==> config.mk <==
export PLATFORM = asap7
export DESIGN_NAME = hex_dump_tx_flat
export DESIGN_NICKNAME = d
export VERILOG_FILES = /design/src/rtl/hex_dump_pkg.sv /design/src/rtl/hex_dump_tx_if.sv /design/src/rtl/nibble_to_ascii.sv /design/src/rtl/hex_dump_tx.sv /design/src/flat_wrapper.sv
export SDC_FILE = /design/constraint.sdc
export NUM_CORES = 1
export LEC_CHECK = 0
export BUFFER_PORTS_ARGS = -buffer_cell BUFx2_ASAP7_75t_R
export CORE_AREA = 1 1 8.4 8.6
export CORNER = WC
export DETAILED_ROUTE_END_ITERATION = 8
export DIE_AREA = 0 0 9.4 9.6
export GPL_ROUTABILITY_DRIVEN = 1
export PLACE_DENSITY = 0.76
export SYNTH_ARGS = -nofsm -noshare
export SYNTH_HDL_FRONTEND = slang
export SYNTH_SLANG_ARGS = --single-unit
==> constraint.sdc <==
# times in ps, capacitances in fF
create_clock -name clk -period 385 [get_ports clk]
set_clock_uncertainty 10 [all_clocks]
set_input_delay 19.25 -clock clk [delete_from_list [all_inputs] [get_ports clk]]
set_output_delay 19.25 -clock clk [all_outputs]
set_load 2 [all_outputs]
==> src/rtl/hex_dump_pkg.sv <==
// rtl/hex_dump_pkg.sv - shared state encodings and ASCII constants for the hex dump transmitter
package hex_dump_pkg;

    typedef enum logic [2:0] {
        ST_IDLE = 3'd0,
        ST_HI   = 3'd1,
        ST_LO   = 3'd2,
        ST_SEP  = 3'd3,
        ST_CR   = 3'd4,
        ST_LF   = 3'd5,
        ST_GAP  = 3'd6
    } state_t;

    localparam logic [7:0] ASC_CR = 8'h0D;
    localparam logic [7:0] ASC_LF = 8'h0A;
    localparam logic [7:0] ASC_0  = 8'h30;
    localparam logic [7:0] ASC_A  = 8'h41;

endpackage

==> src/rtl/hex_dump_tx_if.sv <==
// rtl/hex_dump_tx_if.sv - byte input, flush and UART write signals of the hex dump transmitter
interface hex_dump_tx_if;
    logic       in_valid;
    logic [7:0] in_data;
    logic       in_ready;
    logic       flush;
    logic       uart_busy;
    logic       uart_wr;
    logic [7:0] uart_data;

    modport slave (
        input  in_valid, in_data, flush, uart_busy,
        output in_ready, uart_wr, uart_data
    );

    modport master (
        output in_valid, in_data, flush, uart_busy,
        input  in_ready, uart_wr, uart_data
    );
endinterface

==> src/rtl/nibble_to_ascii.sv <==
// rtl/nibble_to_ascii.sv - combinational 4-bit nibble to uppercase ASCII hex digit
module nibble_to_ascii
    import hex_dump_pkg::*;
(
    input  logic [3:0] nib_i,
    output logic [7:0] ascii_o
);

    // digits 0-9 map onto '0'.., 10-15 onto 'A'..
    always_comb begin
        if (nib_i < 4'd10) begin
            ascii_o = ASC_0 + {4'd0, nib_i};
        end else begin
            ascii_o = ASC_A + {4'd0, nib_i} - 8'd10;
        end
    end

endmodule

==> src/rtl/hex_dump_tx.sv <==
// rtl/hex_dump_tx.sv - streams accepted bytes to a UART as hex text lines
module hex_dump_tx
    import hex_dump_pkg::*;
#(
    parameter int         BYTES_PER_LINE = 16,
    parameter logic [7:0] SEP_CHAR       = 8'h20
) (
    input  logic            clk,
    input  logic            resetq,
    hex_dump_tx_if.slave    bus
);

    localparam logic [7:0] LAST_COL = 8'(BYTES_PER_LINE - 1);

    state_t     state_q, state_d;
    state_t     nxt_q, nxt_d;
    logic [7:0] col_q, col_d;
    logic [7:0] byte_q, byte_d;
    logic       wr_q, wr_d;
    logic [7:0] data_q, data_d;

    logic [3:0] nib;
    logic [7:0] hex_char;
    logic [7:0] emit_char;

    assign nib = (state_q == ST_HI) ? byte_q[7:4] : byte_q[3:0];

    nibble_to_ascii u_nib (
        .nib_i   (nib),
        .ascii_o (hex_char)
    );

    assign bus.in_ready  = resetq && (state_q == ST_IDLE);
    assign bus.uart_wr   = wr_q;
    assign bus.uart_data = data_q;

    // character belonging to the current emit state
    always_comb begin
        emit_char = hex_char;
        case (state_q)
            ST_SEP:  emit_char = SEP_CHAR;
            ST_CR:   emit_char = ASC_CR;
            ST_LF:   emit_char = ASC_LF;
            default: emit_char = hex_char;
        endcase
    end

    // next-state, column and strobe logic; every emit is followed by one GAP cycle
    always_comb begin
        state_d = state_q;
        nxt_d   = nxt_q;
        col_d   = col_q;
        byte_d  = byte_q;
        wr_d    = 1'b0;
        data_d  = data_q;
        case (state_q)
            ST_IDLE: begin
                if (bus.in_valid) begin
                    byte_d  = bus.in_data;
                    state_d = ST_HI;
                end else if (bus.flush && (col_q != 8'd0)) begin
                    col_d   = 8'd0;
                    state_d = ST_CR;
                end
            end
            ST_HI, ST_LO, ST_SEP, ST_CR, ST_LF: begin
                if (!bus.uart_busy) begin
                    wr_d    = 1'b1;
                    data_d  = emit_char;
                    state_d = ST_GAP;
                    case (state_q)
                        ST_HI: nxt_d = ST_LO;
                        ST_LO: begin
                            if (col_q == LAST_COL) begin
                                nxt_d = ST_CR;
                                col_d = 8'd0;
                            end else begin
                                nxt_d = ST_SEP;
                                col_d = col_q + 8'd1;
                            end
                        end
                        ST_CR:   nxt_d = ST_LF;
                        default: nxt_d = ST_IDLE;
                    endcase
                end
            end
            ST_GAP:  state_d = nxt_q;
            default: state_d = ST_IDLE;
        endcase
    end

    // state and output registers with synchronous active-low reset
    always_ff @(posedge clk) begin
        if (!resetq) begin
            state_q <= ST_IDLE;
            nxt_q   <= ST_IDLE;
            col_q   <= 8'd0;
            byte_q  <= 8'h00;
            wr_q    <= 1'b0;
            data_q  <= 8'h00;
        end else begin
            state_q <= state_d;
            nxt_q   <= nxt_d;
            col_q   <= col_d;
            byte_q  <= byte_d;
            wr_q    <= wr_d;
            data_q  <= data_d;
        end
    end

endmodule

==> src/flat_wrapper.sv <==
// flat-port wrapper written by rule: the top's interface ports become plain ports
module hex_dump_tx_flat import hex_dump_pkg::*;
#(
    parameter int         BYTES_PER_LINE = 16,
    parameter logic [7:0] SEP_CHAR       = 8'h20
)
  (clk, resetq, bus_in_valid, bus_in_data, bus_flush, bus_uart_busy, bus_in_ready, bus_uart_wr, bus_uart_data);
  hex_dump_tx_if bus_i ();
  input  logic clk;
  input  logic resetq;
  input wire logic [$bits(bus_i.in_valid)-1:0] bus_in_valid;
  input wire logic [$bits(bus_i.in_data)-1:0] bus_in_data;
  input wire logic [$bits(bus_i.flush)-1:0] bus_flush;
  input wire logic [$bits(bus_i.uart_busy)-1:0] bus_uart_busy;
  output wire logic [$bits(bus_i.in_ready)-1:0] bus_in_ready;
  output wire logic [$bits(bus_i.uart_wr)-1:0] bus_uart_wr;
  output wire logic [$bits(bus_i.uart_data)-1:0] bus_uart_data;
  assign bus_i.in_valid = bus_in_valid;
  assign bus_i.in_data = bus_in_data;
  assign bus_i.flush = bus_flush;
  assign bus_i.uart_busy = bus_uart_busy;
  assign bus_in_ready = bus_i.in_ready;
  assign bus_uart_wr = bus_i.uart_wr;
  assign bus_uart_data = bus_i.uart_data;
  hex_dump_tx #(.BYTES_PER_LINE(BYTES_PER_LINE), .SEP_CHAR(SEP_CHAR)) u_core (.clk(clk), .resetq(resetq), .bus(bus_i));
endmodule
==> results of run 1 <==
[how the worst max path moves through the flow]
stage                      start                      end
3_3_place_gp   u_core.state_q[1]         u_core.byte_q[1]
2_1_floorplan  u_core.state_q[0]  u_core.bus.uart_data[6]
3_5_place_dp   u_core.state_q[1]         u_core.byte_q[5]
4_1_cts        u_core.state_q[2]          u_core.col_q[4]
5_1_grt        u_core.state_q[1]          u_core.col_q[7]
6_report       u_core.state_q[1]          u_core.col_q[7]
[timing repair]
action | 4_1_cts | 5_1_grt
gates cloned | 0 | 0
hold endpoints to repair | 15 | 8
setup buffers | 4 | 4
gates resized for setup | 1 | 7
hold buffers | 11 | 8
setup endpoints to repair | 16 | 17
pin swaps | 0 | 4
[stage by stage]
step | std cells | TNS, ps | worst slack (ps)
finish | 334 | 0 | 4.59
global route | 334 | -37.6 | -6.73
CTS | 322 | 0 | 0.798
detailed placement | 299 | -32.5 | -5.09
global placement | 299 | -0.739 | -0.518
floorplan | 230 | 0 | 6.74
[cell families after synthesis]
| kind of cell | count (synthesis) | synth area share |
|---|---|---|
| buffers and inverters | 58 | 0.134 |
| flip-flops | 30 | 0.312 |
| AO/OA/AOI/OAI | 67 | 0.303 |
| AND/OR/NAND/NOR | 73 | 0.243 |
| other | 1 | 0.00156 |
| XOR/XNOR | 1 | 0.00573 |
[flip-flops by register name (all words and copies together), names as in the netlist]
signal                flops
u_core.state_q            3
u_core.bus.uart_data      7
u_core.bus.uart_wr        1
u_core.byte_q             8
u_core.col_q              8
u_core.nxt_q              3
[metal layers]
layer  up-vias  GRT usage  routed length (um)
M6           0          0                   0
M2        1135      0.158                 203
M1         892          -                   -
M4          16     0.0233                  43
M5           0     0.0219                  10
M3          99      0.139                 236
M7           -          0                   0
[layout by cell type, fill, tap and decap left out, drive strengths merged, types with 2 or more instances in the layout]
| master | netlist | routed |
|---|---|---|
| AND3 | 8 | 8 |
| NOR2 | 5 | 5 |
| AOI221 | 3 | 3 |
| AO22 | 2 | 2 |
| AND4 | 13 | 13 |
| NAND2 | 22 | 22 |
| AND2 | 8 | 8 |
| AO32 | 5 | 5 |
| AOI21 | 5 | 5 |
| OA31 | 5 | 5 |
| OA211 | 11 | 11 |
| INV | 30 | 30 |
| BUF | 28 | 78 |
| OA21 | 11 | 11 |
| OR2 | 5 | 5 |
| AO211 | 2 | 2 |
| AO21 | 14 | 14 |
| AND5 | 2 | 2 |
| OR4 | 2 | 2 |
| OA22 | 3 | 3 |
| DFFHQN | 30 | 30 |
| OR3 | 7 | 7 |
| OAI21 | 3 | 3 |
| AO221 | 2 | 2 |
[where the power goes]
| part | internal (mW) | leakage (nW) | switching [mW] |
|---|---|---|---|
| clock | 0.0213 | 10.4 | 0.0246 |
| sequential | 0.109 | 80.8 | 0.0169 |
| combinational | 0.114 | 312 | 0.104 |
| total | 0.245 | 404 | 0.146 |
[critical path, stage by stage, from the launching register on]
cell and delay [ps]:
DFFHQNx1 98, BUFx6f 41, NAND3x1 43, AND2x2 48, BUFx6f 29, OA21x2 31
OA21x2 29, OA21x2 30
[area by class of cell]
type	count	area (um^2)
Inverter	30	1.37
Fill cell	271	20.0
Sequential cell	30	8.75
Multi-Input combinational cell	141	15.6
Clock buffer	8	0.714
Tie cell	1	0.0437
Tap cell	54	1.57
Timing Repair Buffer	70	5.51
==> flow_summary.json, run 1 <==
{
  "yosysWarnings": 1,
  "rr_startpoint": "u_core.state_q[1]",
  "hold_path_depth": 4,
  "diodes": 0,
  "fmax_ghz": 2.63,
  "postSynthAreaPerCell_um2": 0.122,
  "nNetsFinal": 292,
  "vias": 2142,
  "holdCritPathClass": "in -> reg",
  "cp-end-kind": "flip-flop",
  "synth_nets": 243,
  "core_um2": 53.5,
  "post_drt_wl_per_cell_um": 1.47,
  "hpwl_um": 358,
  "cts_tree": "done",
  "fin_util": 0.627,
  "holdWs_ps": 19.0,
  "drc": 0,
  "place_area_um2": 30.5,
  "ant_nets": 0,
  "start_kind": "flip-flop",
  "worst_pin_slew_ps": 112,
  "grt_remaining_overflow": 0,
  "crit_type": "reg -> reg",
  "cts_max_path_buffers": 2,
  "fp.dieH_um": 9.60,
  "whs_endpoint": "u_core.state_q[2]",
  "synth_top_area_share": 0.313,
  "timing.final.crit_share": 0.988,
  "dr.pass1.iters": 3,
  "numCtsBuffers": 5,
  "grt_usage": 0.0707,
  "worstPathMaxFanout": 7,
  "ys_top_cells_by_area": "DFFHQNx1, NAND2x1, AND4x1",
  "grt_max_degree": 20,
  "min_from": "bus_in_valid",
  "post-route-min-period_ps": 380,
  "grt_pass1_vias": 1925,
  "synth_cell_types": 33,
  "worstPathArrival_ps": 426,
  "syn2layout_area_growth_pct": 19.8,
  "p_per_area_nw_per_um2": 11700,
  "yosysTopAreaCell": "DFFHQNx1",
  "rsz0062_at_grt": "true",
  "dieWidth_um": 9.40,
  "ios": 23,
  "synthFlopType": "DFFHQNx1",
  "peakVddDrop_mv": 2.73,
  "p_leak_nw": 404,
  "grt_pass1_wl_um": 821,
  "start_util": 0.523,
  "port_buffers": 21,
  "finalPower_mw": 0.391,
  "ys_seq_elements": 30,
  "synth_common_cells": "DFFHQNx1, INVx1, NAND2x1",
  "max_cap_viol_count": 0,
  "cts.sinks": 30,
  "slew_viol_final": 0,
  "hold_viol": 0,
  "max-slew-margin-rel": 0.651,
  "setup_viol": 0,
  "stdcell_area_um2": 33.5,
  "die_area_um2": 90.2,
  "insertion_delay_ps": 76,
  "async_flop_share": 0,
  "clk_pin_slew_ps": 45,
  "syn_inst": 230,
  "gp_congestion": 0.503,
  "synth_area_um2": 28.0,
  "status": "complete, no violations",
  "routed_wl_um": 492,
  "post_drt_via_cell_ratio": 6.41,
  "r2r_slack_ps": 5,
  "r2r-end": "u_core.col_q[7]",
  "crit_required_ps": 430,
  "yosysMostFrequentCell": "DFFHQNx1",
  "htree_levels": 2,
  "rows": 27,
  "cts_root_buf": "BUFx2",
  "reg2regPathDepth": 7,
  "drtIter0Drc": 42,
  "layout-drive-gt1-share": 0.471,
  "yosysSeqAreaShare": 0.312
}
Note: power is estimated with default switching activity, not from simulation.
==> inputs of run 2 (changes only) <==
--- a/config.mk
+++ b/config.mk
@@ -11,7 +11,7 @@
 export DETAILED_ROUTE_END_ITERATION = 8
 export DIE_AREA = 0 0 9.4 9.6
 export GPL_ROUTABILITY_DRIVEN = 1
-export PLACE_DENSITY = 0.76
+export PLACE_DENSITY_LB_ADDON = 0.15
 export SYNTH_ARGS = -nofsm -noshare
 export SYNTH_HDL_FRONTEND = slang
 export SYNTH_SLANG_ARGS = --single-unit
==> run 2 against run 1 <==
Compared with the run above:
- sequential power barely moved
- power shrank 4.4%
- count of clock-buffer cells in the layout shrank 1
- worst hold slack lost 15 ps
- register-to-register slack improved by 2 ps
- setup slack better by 1.7 ps
- largest power group unchanged
==> flow_summary.json, run 2 (synthesis results as in run 1) <==
{
  "status": "complete, no violations",
  "grt_pass1_wl_um": 809,
  "cp-end-kind": "flip-flop",
  "slew_viol_final": 0,
  "htree_levels": 2,
  "min_from": "bus_uart_busy",
  "vias": 2098,
  "grt_pass1_vias": 1850,
  "wl_m4_um": 41,
  "max_cap_viol_count": 0,
  "crit_type": "reg -> reg",
  "worstPathMaxFanout": 4,
  "max-slew-margin-rel": 0.721,
  "layout-drive-gt1-share": 0.432,
  "ios": 23,
  "cts.sinks": 30,
  "dieWidth_um": 9.40,
  "grt_max_degree": 20,
  "reg2regPathDepth": 6,
  "start_kind": "flip-flop",
  "setup_viol": 0,
  "crit_required_ps": 427,
  "final_cell_mix": "BUFx2, DFFHQNx1, INVx1, NAND2x1, AO21x1",
  "dr.pass1.iters": 2,
  "start_util": 0.523,
  "p_leak_nw": 381,
  "grt_usage": 0.0709,
  "cts_max_path_buffers": 2,
  "dr_wl_m3_um": 226,
  "rr_startpoint": "u_core.state_q[1]",
  "port_buffers": 21,
  "top_layer": "M5",
  "hold_viol": 0,
  "die_area_um2": 90.2,
  "rows": 27,
  "post-route-min-period_ps": 379,
  "fmax_ghz": 2.64,
  "place_area_um2": 30.8,
  "timing.final.crit_share": 0.984,
  "p_per_area_nw_per_um2": 11600,
  "rsz0062_at_grt": "true",
  "drc": 0,
  "drtIter0Drc": 39,
  "nNetsFinal": 279,
  "core_um2": 53.5,
  "numCtsBuffers": 5,
  "syn2layout_area_growth_pct": 15.1,
  "holdCritPathClass": "in -> reg",
  "wl_m2_um": 216,
  "stdcell_area_um2": 32.2,
  "gp_congestion": 0.534,
  "worst_pin_slew_ps": 89.3,
  "routed_wl_um": 495,
  "grt_remaining_overflow": 0,
  "clk_pin_slew_ps": 42,
  "worstPathArrival_ps": 420,
  "diodes": 0,
  "cts_root_buf": "BUFx2",
  "hold_path_depth": 3,
  "peakVddDrop_mv": 2.83,
  "cts_tree": "done",
  "post_drt_via_cell_ratio": 6.56,
  "insertion_delay_ps": 73,
  "fin_util": 0.602,
  "crit_start": "u_core.state_q[1]",
  "fp.dieH_um": 9.60,
  "hpwl_um": 369,
  "final_common_cell": "BUFx2",
  "ant_nets": 0,
  "post_drt_wl_per_cell_um": 1.55
}
[run 2: cell types whose count changed in the layout (fill, tap and decap cells not counted), moves of 2 or more]
cell,before,now
BUFx2,67,55
BUFx3,3,6
BUFx4f,3,0
BUFx6f,5,3
NOR2x1,3,5
NOR2x2,2,0
[run 2: worst max-delay path, stage by stage, from the launching register on]
cell and delay (ps):
DFFHQNx1 101, BUFx3 43, OR2x2 45, AND2x4 32, AO32x1 57, NAND2x1 23, AND4x1 46
[run 2: final cells by class]
class	instances	area [um^2]
Sequential cell	30	8.75
Timing Repair Buffer	57	4.46
Clock buffer	7	0.510
Tie cell	1	0.0437
Multi-Input combinational cell	141	15.5
Tap cell	54	1.57
Fill cell	305	21.3
Inverter	30	1.36
[run 2: final timing paths]
check	to	slack [ps]
setup / recovery	u_core.state_q[2]	6
hold / removal	u_core.bus.uart_data[2]	4
setup reg to reg	u_core.state_q[2]	6
hold reg to reg	u_core.bus.uart_data[2]	80
[run 2: routing by layer]
layer  up-vias  global-route usage
M1         865                   -
M2        1131               0.168
M5           0              0.0170
M7           -                   0
M4          12              0.0287
M6           0                   0
M3          90               0.131
[run 2: repair_timing]
action | CTS | global route
pin swaps | 0 | 1
setup buffers | 2 | 0
setup endpoints to repair | 8 | 6
hold buffers | 9 | 0
resized for setup | 2 | 3
endpoints found under the hold margin | 12 | 0
[run 2: report_power, final]
part	switching, mW	total, mW	internal [mW]
Sequential	0.0157	0.125	0.110
Combinational	0.103	0.211	0.108
Clock	0.0230	0.0373	0.0143
Total	0.142	0.374	0.232
[run 2: per-stage QoR]
stage | setup slack, ps | setup TNS, ps | hold slack (ps) | std cells | power, mW
final | 6.27 | 0 | 4.42 | 320 | 0.374
after global routing | -4.60 | -8.32 | 0.463 | 320 | 0.389
after CTS | 3.59 | 0 | 2.08 | 320 | 0.372
after detailed placement | -8.79 | -20.6 | 65.3 | 302 | 0.333
after global placement | -3.16 | -6.24 | 65.0 | 302 | 0.333
after floorplan | 6.74 | 0 | 39.4 | 230 | 0.307
==> inputs of run 3 (changes only) <==
--- a/config.mk
+++ b/config.mk
@@ -6,10 +6,10 @@
 export NUM_CORES = 1
 export LEC_CHECK = 0
 export BUFFER_PORTS_ARGS = -buffer_cell BUFx2_ASAP7_75t_R
-export CORE_AREA = 1 1 8.4 8.6
+export CORE_AREA = 1.2 1.2 8.6 8.8
 export CORNER = WC
 export DETAILED_ROUTE_END_ITERATION = 8
-export DIE_AREA = 0 0 9.4 9.6
+export DIE_AREA = 0 0 9.8 10
 export GPL_ROUTABILITY_DRIVEN = 1
 export PLACE_DENSITY_LB_ADDON = 0.15
 export SYNTH_ARGS = -nofsm -noshare
==> run 3 against run 2 <==
Compared with the run above:
- critical path depth fell by 1
- die area rose by 8.6%
- utilization is 4.5 points higher
- wire length up 6.7%
==> flow_summary.json, run 3 (synthesis results as in run 1) <==
{
  "status": "complete, no violations",
  "ios": 23,
  "wl_m2_um": 229,
  "dr.pass1.iters": 3,
  "wl_m4_um": 39,
  "post_drt_via_cell_ratio": 6.31,
  "worst_pin_slew_ps": 95.5,
  "cts.sinks": 30,
  "start_util": 0.523,
  "fin_util": 0.646,
  "gp_congestion": 0.578,
  "clk_pin_slew_ps": 44,
  "htree_levels": 2,
  "timing.final.crit_share": 0.999,
  "slowest_delay_ps": 121,
  "vias": 2140,
  "hold_viol": 0,
  "fp.dieH_um": 10,
  "start_kind": "flip-flop",
  "port_buffers": 21,
  "rsz0062_at_grt": "true",
  "crit_required_ps": 447,
  "cts_max_path_buffers": 2,
  "holdCritPathClass": "in -> reg",
  "grt_pass1_wl_um": 833,
  "diodes": 0,
  "crit_chain": "BUFx6f, BUFx6f, OR3x1, OA211x2, OA211x2",
  "dp_cells": 304,
  "slew_viol_final": 0,
  "rows": 27,
  "cts_root_buf": "BUFx2",
  "fmax_ghz": 2.60,
  "dieWidth_um": 9.80,
  "numCtsBuffers": 5,
  "post_drt_wl_per_cell_um": 1.56,
  "insertion_delay_ps": 75,
  "layout-drive-gt1-share": 0.491,
  "dr_wl_m3_um": 246,
  "drtIter0Drc": 76,
  "worstPathArrival_ps": 447,
  "p_per_area_nw_per_um2": 11900,
  "reg2regPathDepth": 5,
  "syn2layout_area_growth_pct": 23.6,
  "drc": 0,
  "max_cap_viol_count": 0,
  "cp_num_buf_inv": 2,
  "peakVddDrop_mv": 2.73,
  "post-route-min-period_ps": 385,
  "r2r-end": "u_core.bus.uart_data[6]",
  "grt_usage": 0.0658,
  "final_common_cell": "BUFx2",
  "final.fill_count": 289,
  "core_um2": 53.5,
  "grt_pass1_vias": 1966,
  "slowest_stage": "DFFHQNx1",
  "grt_remaining_overflow": 0,
  "cp-end-kind": "flip-flop",
  "hpwl_um": 374,
  "grt_max_degree": 21,
  "crit_type": "reg -> reg",
  "min_from": "resetq",
  "max-slew-margin-rel": 0.702,
  "stdcell_count": 339,
  "final_cell_mix": "BUFx2, DFFHQNx1, INVx1, NAND2x1, AO21x1",
  "r2r_slack_ps": 0.4,
  "worstPathMaxFanout": 5,
  "routed_wl_um": 528,
  "die_area_um2": 98.0,
  "rr_startpoint": "u_core.state_q[0]",
  "p_leak_nw": 423,
  "cts_tree": "done",
  "whs_endpoint": "u_core.col_q[6]",
  "crit_family": "flip-flops",
  "setup_viol": 0,
  "hold_path_depth": 3,
  "ant_nets": 0,
  "nNetsFinal": 297
}
-- run 3: cell count changes in the layout (fill, tap and decap cells not counted), sizes merged --
cell	before	now
BUF	64	83
-- run 3: cell type report --
type,count,area [um^2],area share
repair buffers,75,6.18,0.179
clock buffers,8,0.714,0.0206
multi-input cells,141,15.9,0.461
inverters,30,1.39,0.0400
well taps,54,1.57,0.0455
tie cells,1,0.0437,0.00126
flip-flops and latches,30,8.76,0.253
-- run 3: routing by layer --
| metal | track usage | vias up | share of wire |
|---|---|---|---|
| M2 | 0.148 | 1145 | 0.43 |
| M1 | - | 901 | - |
| M5 | 0.0191 | 0 | 0.023 |
| M4 | 0.0233 | 15 | 0.074 |
| M6 | 0 | 0 | 0 |
| M3 | 0.128 | 79 | 0.47 |
| M7 | 0 | - | 0 |
-- run 3: repair_timing --
action                                  4_1_cts  5_1_grt
resized for setup                             6       18
setup buffers                                 3        5
endpoints found under the setup margin        8       18
cloned                                        0        0
hold buffers                                 10        9
endpoints found under the hold margin        12        9
pin swaps                                     1       14
-- run 3: worst reg2reg max path: stages, from the launching register on --
cell and delay (ps):
DFFHQNx1 121, BUFx6f 48, BUFx6f 29, OR3x1 54, OA211x2 68, OA211x2 52
-- run 3: per-stage QoR --
step | instance area [um^2] | hold slack (ps) | worst slack [ps] | power (mW) | TNS (ps)
global route | 34.6 | 1.87 | -12.5 | 0.427 | -88.2
finish | 34.6 | 2.25 | 0.439 | 0.411 | 0
detailed placement | 30.9 | 65.3 | -0.922 | 0.336 | -1.06
floorplan | 28.1 | 39.4 | 6.74 | 0.307 | 0
CTS | 32.8 | 0.988 | -3.59 | 0.388 | -3.59
global placement | 30.9 | 65.0 | -2.21 | 0.335 | -3.91
-- run 3: worst max-delay path by stage --
| stage | cells after the start | startpoint | to |
|---|---|---|---|
| 2_1_floorplan | 6 | u_core.state_q[0] | u_core.bus.uart_data[6] |
| 3_3_place_gp | 7 | u_core.state_q[1] | u_core.col_q[2] |
| 3_5_place_dp | 7 | u_core.state_q[1] | u_core.col_q[7] |
| 4_1_cts | 4 | u_core.state_q[2] | bus_in_ready |
| 5_1_grt | 6 | u_core.state_q[0] | u_core.bus.uart_data[1] |
| 6_report | 5 | u_core.state_q[0] | u_core.bus.uart_data[6] |
-- run 3: where the power goes --
part	switching [mW]	leakage [nW]	internal, mW	total [mW]
clock network	0.0244	10.4	0.0213	0.0457
registers	0.0186	81.3	0.110	0.129
logic	0.109	332	0.128	0.237
total	0.152	423	0.259	0.411
